--- config.mk ---
export PLATFORM = ihp-sg13g2
export DESIGN_NAME = mbldcm_hall_decoder
export DESIGN_NICKNAME = d
export VERILOG_FILES = /design/src/rtl/mbldcm_hall_decoder.sv
export SDC_FILE = /design/constraint.sdc
export NUM_CORES = 1
export LEC_CHECK = 0
export BUFFER_PORTS_ARGS = -buffer_cell sg13g2_buf_2
export CAP_MARGIN = 20
export CORE_MARGIN = 30
export CORE_UTILIZATION = 39
export DETAILED_ROUTE_END_ITERATION = 6
export PLACE_DENSITY_LB_ADDON = 0.1
export SLEW_MARGIN = 15
export SYNTH_ARGS = -nofsm -noshare
export SYNTH_HDL_FRONTEND = slang
export SYNTH_SLANG_ARGS = --single-unit
--- constraint.sdc ---
create_clock -name iClock -period 2.6 [get_ports iClock]
set_clock_uncertainty 0.15 [all_clocks]
set_input_delay 0 -clock iClock [delete_from_list [all_inputs] [get_ports iClock]]
set_output_delay 0 -clock iClock [all_outputs]
set_load 0.05 [all_outputs]
--- src/rtl/mbldcm_hall_decoder.sv ---
// mbldcm_hall_decoder: filtered Hall decoder producing phase, direction, edge period and stall/error flags
module mbldcm_hall_decoder #(
  parameter logic [31:0] pFilterCycles = 32'd8,
  parameter logic [31:0] pStallCycles  = 32'd50_000_000
) (
  input  logic        iClock,
  input  logic        iReset,
  input  logic [2:0]  iHall,
  input  logic        iEnable,
  input  logic        iClearError,
  output logic [2:0]  oPhaseUpdate,
  output logic        oLatchPhaseUpdate,
  output logic        oPhaseValid,
  output logic        oDirection,
  output logic [31:0] oPeriod,
  output logic        oPeriodValid,
  output logic        oStall,
  output logic        oHallError
);
  logic [2:0]  sync1_q, sync1_d, sync2_q, sync2_d, cand_q, cand_d, stable_q, stable_d, phase_q, phase_d;
  logic [31:0] filt_q, filt_d, cnt_q, cnt_d, period_q, period_d;
  logic        latch_q, latch_d, valid_q, valid_d, dir_q, dir_d, pv_q, pv_d;
  logic        stall_q, stall_d, err_q, err_d, last_adj_q, last_adj_d;
  logic        accept, code_ok, fwd, rev, adj, acc_v, acc_adj, stall_hit;
  logic [2:0]  p, q_next, q_prev;

  // filter the synchronised code, decode it and work out every output update for this edge
  always_comb begin
    code_ok   = cand_q != 3'b000 && cand_q != 3'b111;
    p         = cand_q == 3'b001 ? 3'd0 : cand_q == 3'b011 ? 3'd1 : cand_q == 3'b010 ? 3'd2 :
                cand_q == 3'b110 ? 3'd3 : cand_q == 3'b100 ? 3'd4 : 3'd5;
    q_next    = phase_q == 3'd5 ? 3'd0 : phase_q + 3'd1;
    q_prev    = phase_q == 3'd0 ? 3'd5 : phase_q - 3'd1;
    accept    = cand_q == sync2_q && cand_q != stable_q && filt_q == pFilterCycles - 32'd1;
    fwd       = valid_q && p == q_next;
    rev       = valid_q && p == q_prev;
    adj       = fwd || rev;
    acc_v     = accept && code_ok;
    acc_adj   = acc_v && adj;
    stall_hit = cnt_q >= pStallCycles;
    sync1_d    = iHall;
    sync2_d    = sync1_q;
    cand_d     = sync2_q;
    filt_d     = (cand_q != sync2_q || cand_q == stable_q || accept) ? 32'd0 : filt_q + 32'd1;
    stable_d   = accept ? cand_q : stable_q;
    cnt_d      = acc_v ? 32'd1 : (&cnt_q) ? cnt_q : cnt_q + 32'd1;
    phase_d    = acc_v ? p : phase_q;
    latch_d    = acc_v && iEnable;
    valid_d    = accept ? code_ok : valid_q;
    dir_d      = (acc_v && fwd) ? 1'b1 : (acc_v && rev) ? 1'b0 : dir_q;
    period_d   = acc_adj ? cnt_q : period_q;
    pv_d       = acc_adj ? (last_adj_q && !stall_q) : (stall_hit && !acc_v) ? 1'b0 : pv_q;
    stall_d    = acc_v ? 1'b0 : stall_hit ? 1'b1 : stall_q;
    last_adj_d = acc_v ? adj : last_adj_q;
    err_d      = ((accept && !code_ok) || (acc_v && valid_q && !adj)) ? 1'b1 : iClearError ? 1'b0 : err_q;
  end

  // state registers, cleared immediately by reset
  always_ff @(posedge iClock or posedge iReset) begin
    if (iReset) begin
      sync1_q    <= '0;
      sync2_q    <= '0;
      cand_q     <= '0;
      stable_q   <= '0;
      filt_q     <= '0;
      cnt_q      <= '0;
      phase_q    <= '0;
      latch_q    <= 1'b0;
      valid_q    <= 1'b0;
      dir_q      <= 1'b0;
      period_q   <= '0;
      pv_q       <= 1'b0;
      stall_q    <= 1'b0;
      err_q      <= 1'b0;
      last_adj_q <= 1'b0;
    end else begin
      sync1_q    <= sync1_d;
      sync2_q    <= sync2_d;
      cand_q     <= cand_d;
      stable_q   <= stable_d;
      filt_q     <= filt_d;
      cnt_q      <= cnt_d;
      phase_q    <= phase_d;
      latch_q    <= latch_d;
      valid_q    <= valid_d;
      dir_q      <= dir_d;
      period_q   <= period_d;
      pv_q       <= pv_d;
      stall_q    <= stall_d;
      err_q      <= err_d;
      last_adj_q <= last_adj_d;
    end
  end

  assign oPhaseUpdate      = phase_q;
  assign oLatchPhaseUpdate = latch_q;
  assign oPhaseValid       = valid_q;
  assign oDirection        = dir_q;
  assign oPeriod           = period_q;
  assign oPeriodValid      = pv_q;
  assign oStall            = stall_q;
  assign oHallError        = err_q;
endmodule
==> results of run 1 <==
## repair_timing
item                      4_1_cts  5_1_grt
resized for setup               0        0
hold buffers                   10        0
hold endpoints to repair        8        0
setup buffers                   0        0
## area by class of cell
type | instances | area, um^2 | share of cell area
sequential | 118 | 5780 | 0.464
multi-input combinational | 350 | 4060 | 0.326
clock buffer | 49 | 1500 | 0.121
timing repair buffer | 107 | 962 | 0.0772
inverter | 16 | 87.1 | 0.00699
clock inverter | 10 | 54.4 | 0.00437
## registers in the layout, indices dropped and copies added (netlist names), 3 cells and up
register,cells
cand_q,3
oPeriod,32
cand_d,3
cnt_q,32
filt_q,32
oPhaseUpdate,3
sync1_q,3
stable_q,3
## synth_stat cells
library cell	count	area share
a22oi_1	5	0.0053
and4_1	10	0.014
a21oi_2	19	0.027
mux4_1	1	0.0037
buf_8	3	0.0069
nor2b_1	6	0.0053
nand3_1	24	0.021
nand4_1	19	0.020
nor4_1	10	0.011
xor2_1	38	0.054
nand2_2	1	0.0011
a21oi_1	18	0.016
buf_1	21	0.015
nand2b_1	3	0.0027
or3_1	2	0.0025
inv_1	16	0.0085
nor4_2	3	0.0064
nor3_1	11	0.0097
dfrbpq_1	118	0.56
or2_1	3	0.0027
nand3b_1	3	0.0037
or4_1	2	0.0028
o21ai_1	12	0.011
mux2_1	34	0.060
a21o_1	8	0.0099
nand2_1	25	0.018
buf_4	1	0.0014
xnor2_1	24	0.034
buf_2	9	0.0080
a221oi_1	2	0.0028
and2_1	11	0.0097
and3_1	6	0.0074
nor2_1	50	0.035
## where the power goes
group          internal [mW]  switching [mW]  total [mW]
Clock                   1.83           0.706        2.54
Sequential              2.46         0.00523        2.46
Combinational         0.0259          0.0447      0.0707
Total                   4.31           0.756        5.07
## critical path: stages, from the launching register on
cell	delay (ns)
dfrbpq_1	0.25
buf_1	0.14
buf_1	0.15
nor2b_1	0.10
a22oi_1	0.10
nand3b_1	0.10
a221oi_1	0.27
nand2_1	0.10
buf_2	0.15
buf_1	0.20
mux2_1	0.18
## final timing paths
check / startpoint / end / depth (start not counted)
max: cand_q[2] / oPeriod[9] / 10
min: sync1_q[1] / cand_d[1] / 0
max reg2reg: cand_q[2] / oPeriod[9] / 10
min reg2reg: sync1_q[1] / cand_d[1] / 0
max in group asynchronous: iReset / oPeriod[18] / 6
min in group asynchronous: iReset / filt_q[5] / 3
## cell families after synthesis
| family | Yosys count | synth area share |
|---|---|---|
| AO/OA/AOI/OAI | 64 | 0.0715 |
| flip-flops | 118 | 0.564 |
| AND/OR/NAND/NOR | 189 | 0.173 |
| XOR/XNOR | 62 | 0.0878 |
| buffers and inverters | 50 | 0.0396 |
| multiplexers | 35 | 0.0639 |
## layout by cell type, fill, tap and decap left out, drive strengths merged, types with 12 or more instances in the layout
| master | count |
|---|---|
| a21oi | 37 |
| buf | 146 |
| dfrbpq | 118 |
| inv | 26 |
| mux2 | 34 |
| nand2 | 26 |
| nand3 | 24 |
| nand4 | 19 |
| nor2 | 50 |
| nor4 | 13 |
| o21ai | 12 |
| xnor2 | 24 |
| xor2 | 38 |
## metal layers
metal | GRT usage | vias to the layer above | part of all wire
Metal5 | 0 | - | 0
Metal4 | 0 | 0 | 0.0064
Metal3 | 0.0831 | 25 | 0.48
Metal2 | 0.115 | 1805 | 0.52
Metal1 | - | 2145 | -
## stage by stage
step,hold WS (ns),setup slack [ns],utilization,power [mW]
2_1_floorplan,-0.118,0.220,-,2.53
3_3_place_gp,-0.0579,0.659,0.418,2.54
3_5_place_dp,-0.0588,0.588,0.418,2.54
4_1_cts,0.0392,0.575,0.485,5.10
5_1_grt,0.0369,0.411,0.485,5.21
6_report,0.0385,0.580,0.485,5.07
==> impl_metrics.toml, run 1 <==
[critical_path]
critical_path.max_fanout = 8
ff2ff_setup_slack_ns = 0.58
path_class = "reg -> reg"
startpoint_type = "register"
cp.arrival_ns = 2.12
end_kind = "register"
required_ns = 2.70

[finish]
num-nets-final = 649
stdcell_count = 650
drive_above_1_share = 0.191
design_area_mm2 = 0.0125
area_growth_pct = 21.5
fillers = 1470
antennaDiodeCount = 0

[clock_network]
htreeDepth = 5
cts_made_buffers = 49
cts_sinks = 118
cts.path.max_buffers = 3
clkSlewWorstSetupHoldPaths_ns = 0.03
clock_latency_ns = 0.37
cts_tree = "done"
clockRootBuffer = "buf_8"

[synthesis]
postSynthAreaPerCell_um2 = 19.8
synth.net_count = 525
netlist_area_mm2 = 0.0103
synth_cells = 518
yosysSeqAreaShare = 0.564
yosysWarnings = 1
synth.distinct_cells = 33
ys_seq_elements = 118

[grt]
antenna_found_initial = 0
globalRouteOverflowTotal = 0
grt_pass1_wl_um = 27800
grt_pass1_vias = 4305
grtUsageTotal = 0.0486
grt_max_degree = 17

[route]
route.metal3.wl_um = 8340
drt_iter0_markers = 161
wl_per_cell_um = 27.0
wl_metal4_um = 112
routed_via_density = 6.12
first_pass_iters = 4
wl_metal2_um = 9070
drc_errors = 0
totalWireLength_um = 17500
vias = 3975
antenna_left = 0

[placed_design]
port_buffers = 47
gp_congestion = 0.492
placed_area_mm2 = 0.0107
place_hpwl_um = 12700
placed_cells = 581

[timing]
clock.fmax_mhz = 495
timing.final.crit_period_ns = 2.02
post-route-period-util = 0.777
rsz0062_at_grt = "no"
tightest_slew_ns = 0.435
setup_violations = 0
setup_tns_ns = 0
drv_fanout = 1
hold_violations = 0
report.final.slew_viol_count = 0
slew_headroom = 0.827

[power]
irDropWorstVdd_v = 0.00618
cellPowerDensity_mw_per_mm2 = 407
p_leak_nw = 910

[floorplan]
row_count = 42
ios = 48
die_height_um = 222
fp.dieW_um = 222
die_area_mm2 = 0.0493
initial_utilization = 0.399
placeableCoreArea_mm2 = 0.0257
n_tap_cell = 0

[run_status]
failed_checks = "max-fanout violations"
status = "complete, but fails checks"

[job]
maxCapViolCount = 0

[min_path]
hold_path_class = "reg -> reg"
Power figures use the tool's default switching activity.
==> inputs of run 2 (changes only) <==
Clock period 2.6 ns to 1.85 ns, I/O delays scaled along.
==> impl_metrics.toml, run 2 (same netlist as run 1, synthesis figures left out) <==
[run_status]
status = "complete, but fails checks"
failed_checks = "max-fanout violations"

[route]
first_pass_iters = 4
drc_errors = 0
wl_metal2_um = 9300
totalWireLength_um = 18300
vias = 4083
wl_per_cell_um = 27.2
route.metal3.wl_um = 8710
routed.top_layer = "Metal4"
drt_iter0_markers = 152
antenna_left = 0
routed_via_density = 6.09
wl_metal4_um = 240

[critical_path]
critPathBufInv = 2
cp-startpoint = "filt_q[9]"
path_class = "reg -> reg"
required_ns = 1.95
r2r-start = "filt_q[9]"
cp.arrival_ns = 1.84
path_cells = "nor4_1 -> nand4_1 -> nor3_1 -> nor2b_1 -> nand2_1 -> buf_8 -> buf_4 -> mux2_1"
cpPeakStageDelay_ns = 0.26
slowest_stage = "nor4_1"
end_kind = "register"
critical_path.max_fanout = 8
startpoint_type = "register"
cp_top_family = "simple AND/OR/NAND/NOR gates"

[finish]
fillers = 1435
layout_common_cells = "dfrbpq_1, buf_2, buf_1, nor2_1, xor2_1"
final_common_cell = "dfrbpq_1"
stdcell_count = 670
area_growth_pct = 23.6
num-nets-final = 669
drive_above_1_share = 0.206
antennaDiodeCount = 0

[clock_network]
cts_made_buffers = 49
clockRootBuffer = "buf_8"
cts.path.max_buffers = 3
clock_latency_ns = 0.38
cts_sinks = 118
cts_tree = "done"
htreeDepth = 5
clkSlewWorstSetupHoldPaths_ns = 0.02

[min_path]
hold_path_class = "reg -> reg"
worstHoldStart = "sync1_q[0]"

[power]
power_frac_seq = 0.485
p_comb_frac = 0.015
irDropWorstVdd_v = 0.00773
clkPwrFrac = 0.500
cellInternalPower_mw = 6.07
switching_share = 0.150
switchingPower_mw = 1.07
p_leak_nw = 904
cellPowerDensity_mw_per_mm2 = 563

[timing]
report.final.slew_viol_count = 0
clock.fmax_mhz = 575
setup_violations = 0
layout_setup_ws_ns = 0.111
hold_violations = 0
rsz0062_at_grt = "yes"
post-route-period-util = 0.940
slew_headroom = 0.875
drv_fanout = 1
timing.final.crit_period_ns = 1.74
hold_ws_ns = 0.0394
tightest_slew_ns = 0.313

[floorplan]
initial_utilization = 0.399
die_height_um = 222
n_tap_cell = 0
die_area_mm2 = 0.0493
row_count = 42
placeableCoreArea_mm2 = 0.0257
ios = 48
fp.dieW_um = 222

[placed_design]
pre_cts_ws_ns = 0.0662
port_buffers = 47
place_hpwl_um = 13200
gp_congestion = 0.488
placed_cells = 596

[grt]
globalRouteOverflowTotal = 0
grt_pass1_wl_um = 28900
antenna_found_initial = 0
grt_pass1_vias = 4452
grt_max_degree = 17
grtUsageTotal = 0.0510

[job]
maxCapViolCount = 0
[run 2: per-stage QoR]
step | util | setup TNS, ns | area [um^2] | power [mW]
after floorplan | - | 0 | 10300 | 3.55
after global placement | 0.424 | 0 | 10900 | 3.58
after detailed placement | 0.424 | 0 | 10900 | 3.58
after CTS | 0.491 | 0 | 12600 | 7.18
after global routing | 0.493 | -0.146 | 12700 | 7.34
final | 0.493 | 0 | 12700 | 7.14
[run 2: path summary, 6_finish.rpt]
| kind | end | depth (start not counted) | slack (ns) |
|---|---|---|---|
| worst max-delay path | oPeriod[4] | 8 | 0.11 |
| worst min-delay path | cand_d[0] | 0 | 0.04 |
| worst max register to register | oPeriod[4] | 8 | 0.11 |
| worst min register to register | cand_d[0] | 0 | 0.04 |
| max in group asynchronous | filt_q[26] | 5 | 0.88 |
| min in group asynchronous | filt_q[3] | 3 | 0.11 |
[run 2: worst reg2reg max path: cells and delay by family, from the launching register on]
family        cells  stage delay, ns
mux               1            0.14
buf+inv           2            0.23
simple gates      5            0.92
flops             1            0.19
[run 2: repair_timing]
action                     in CTS  in global routing
hold buffers                   10                  1
resized for setup               0                  7
hold endpoints to repair       15                  1
setup buffers                   0                  4
setup endpoints to repair       0                 61
[run 2: metal layers]
layer | vias to the layer above | global-route usage
Metal5 | - | 0
Metal4 | 0 | 0
Metal3 | 37 | 0.0877
Metal2 | 1849 | 0.119
Metal1 | 2197 | -
[run 2: power groups by stage]
stage / clock network (mW) / registers (mW) / logic [mW]
global route: 3.76 / 3.46 / 0.119
global placement: 0 / 3.48 / 0.0919
floorplan: 0 / 3.49 / 0.0598
finish: 3.57 / 3.46 / 0.106
CTS: 3.62 / 3.46 / 0.106
detailed placement: 0 / 3.49 / 0.0928
[run 2: layout make-up]
cell class | count | area (um^2) | share of cell area
Multi-Input combinational cell | 350 | 4070 | 0.321
Sequential cell | 118 | 5780 | 0.456
Inverter | 16 | 88.9 | 0.00702
Timing Repair Buffer | 127 | 1170 | 0.0925
Clock buffer | 49 | 1500 | 0.119
Clock inverter | 10 | 54.4 | 0.00430
==> inputs of run 3 (changes only) <==
Settings changed: RECOVER_POWER set to 100.
==> impl_metrics.toml, run 3 (same netlist as run 1, synthesis figures left out) <==
[run_status]
status = "complete, but fails checks"
failed_checks = "max-fanout violations"

[floorplan]
initial_utilization = 0.399
die_height_um = 222
row_count = 42
n_tap_cell = 0
ios = 48
fp.dieW_um = 222
die_area_mm2 = 0.0493
placeableCoreArea_mm2 = 0.0257

[route]
drt_iter0_markers = 123
routed_via_density = 6.12
first_pass_iters = 4
vias = 4100
totalWireLength_um = 18200
antenna_left = 0
wl_per_cell_um = 27.2
drc_errors = 0

[clock_network]
htreeDepth = 5
clock_latency_ns = 0.38
cts_made_buffers = 49
cts.path.max_buffers = 3
cts_sinks = 118
cts_tree = "done"
clkSlewWorstSetupHoldPaths_ns = 0.02
clockRootBuffer = "buf_8"

[timing]
slew_headroom = 0.874
layout_setup_ws_ns = 0.127
rsz0062_at_grt = "yes"
clock.fmax_mhz = 581
tightest_slew_ns = 0.316
drv_fanout = 1
timing.final.crit_period_ns = 1.72
post-route-period-util = 0.931
report.final.slew_viol_count = 0
hold_violations = 0
setup_violations = 0

[power]
p_leak_nw = 904
cellPowerDensity_mw_per_mm2 = 567
irDropWorstVdd_v = 0.00773

[critical_path]
end_kind = "register"
cp-startpoint = "filt_q[9]"
startpoint_type = "register"
r2r-start = "filt_q[9]"
cp.arrival_ns = 1.82
required_ns = 1.95
path_class = "reg -> reg"
ff2ff_path_depth = 8
critical_path.max_fanout = 8

[finish]
drive_above_1_share = 0.139
design_area_mm2 = 0.0126
layout_common_cells = "dfrbpq_1, buf_1, nor2_1, xor2_1"
final_common_cell = "dfrbpq_1"
area_growth_pct = 22.8
num-nets-final = 669
antennaDiodeCount = 0

[placed_design]
place_hpwl_um = 13200
placed_area_mm2 = 0.0109
port_buffers = 47
pre_cts_ws_ns = 0.0662
gp_congestion = 0.488

[min_path]
worstHoldStart = "sync1_q[0]"
hold_depth = 0
hold_path_class = "reg -> reg"

[grt]
grt_pass1_wl_um = 28900
grt_pass1_vias = 4452
globalRouteOverflowTotal = 0
antenna_found_initial = 0
grtUsageTotal = 0.0510
grt_max_degree = 17

[job]
maxCapViolCount = 0
run 3: cell types whose count changed in the layout (fill, tap and decap cells not counted):
cell	delta
buf_1	+44
inv_2	-1
buf_2	-44
inv_1	+1
run 3: per-layer routing:
metal	global-route usage	wire length [um]	vias to the layer above
Metal5	0	0	-
Metal4	0	133	0
Metal3	0.0877	8680	36
Metal2	0.119	9390	1867
Metal1	-	-	2197
run 3: area by class of cell:
| class | count | area [um^2] |
|---|---|---|
| inverters | 16 | 87.1 |
| flip-flops and latches | 118 | 5780 |
| repair buffers | 127 | 1090 |
| fillers | 1452 | 13100 |
| clock inverters | 10 | 54.4 |
| multi-input cells | 350 | 4070 |
| clock buffers | 49 | 1500 |
run 3: worst max-delay path: stages (launching register included):
cell and delay [ns]:
dfrbpq_1 0.19, nor4_1 0.24, nand4_1 0.22, nor3_1 0.19, nor2b_1 0.16, nand2_1 0.09, buf_8 0.12, buf_4 0.11
mux2_1 0.14
run 3: report_power, final:
| part | internal [mW] | total (mW) | switching [mW] |
|---|---|---|---|
| Sequential | 3.45 | 3.46 | 0.00618 |
| Combinational | 0.0393 | 0.105 | 0.0661 |
| Clock | 2.57 | 3.58 | 1.00 |
| Total | 6.07 | 7.14 | 1.07 |
run 3: metrics by stage:
step	utilization	power [mW]	TNS [ns]	hold slack, ns	instances
finish	0.490	7.14	0	0.0394	670
global route	0.490	7.34	-0.536	0.0404	670
CTS	0.491	7.18	0	0.0398	665
detailed placement	0.424	3.58	0	-0.0574	596
global placement	0.424	3.58	0	-0.0589	596
floorplan	-	3.55	0	-0.118	518
run 3: timing repair:
item	4_1_cts	5_1_grt
hold buffers	10	1
setup endpoints to repair	0	61
endpoints found under the hold margin	15	1
setup buffers	0	4
resized for setup	0	7
run 3: final timing paths:
path | to | slack (ns)
min reg2reg | cand_d[0] | 0.04
max in group asynchronous | filt_q[26] | 0.79
min in group asynchronous | filt_q[3] | 0.20
max | oPeriod[4] | 0.13
min | cand_d[0] | 0.04
max reg2reg | oPeriod[4] | 0.13
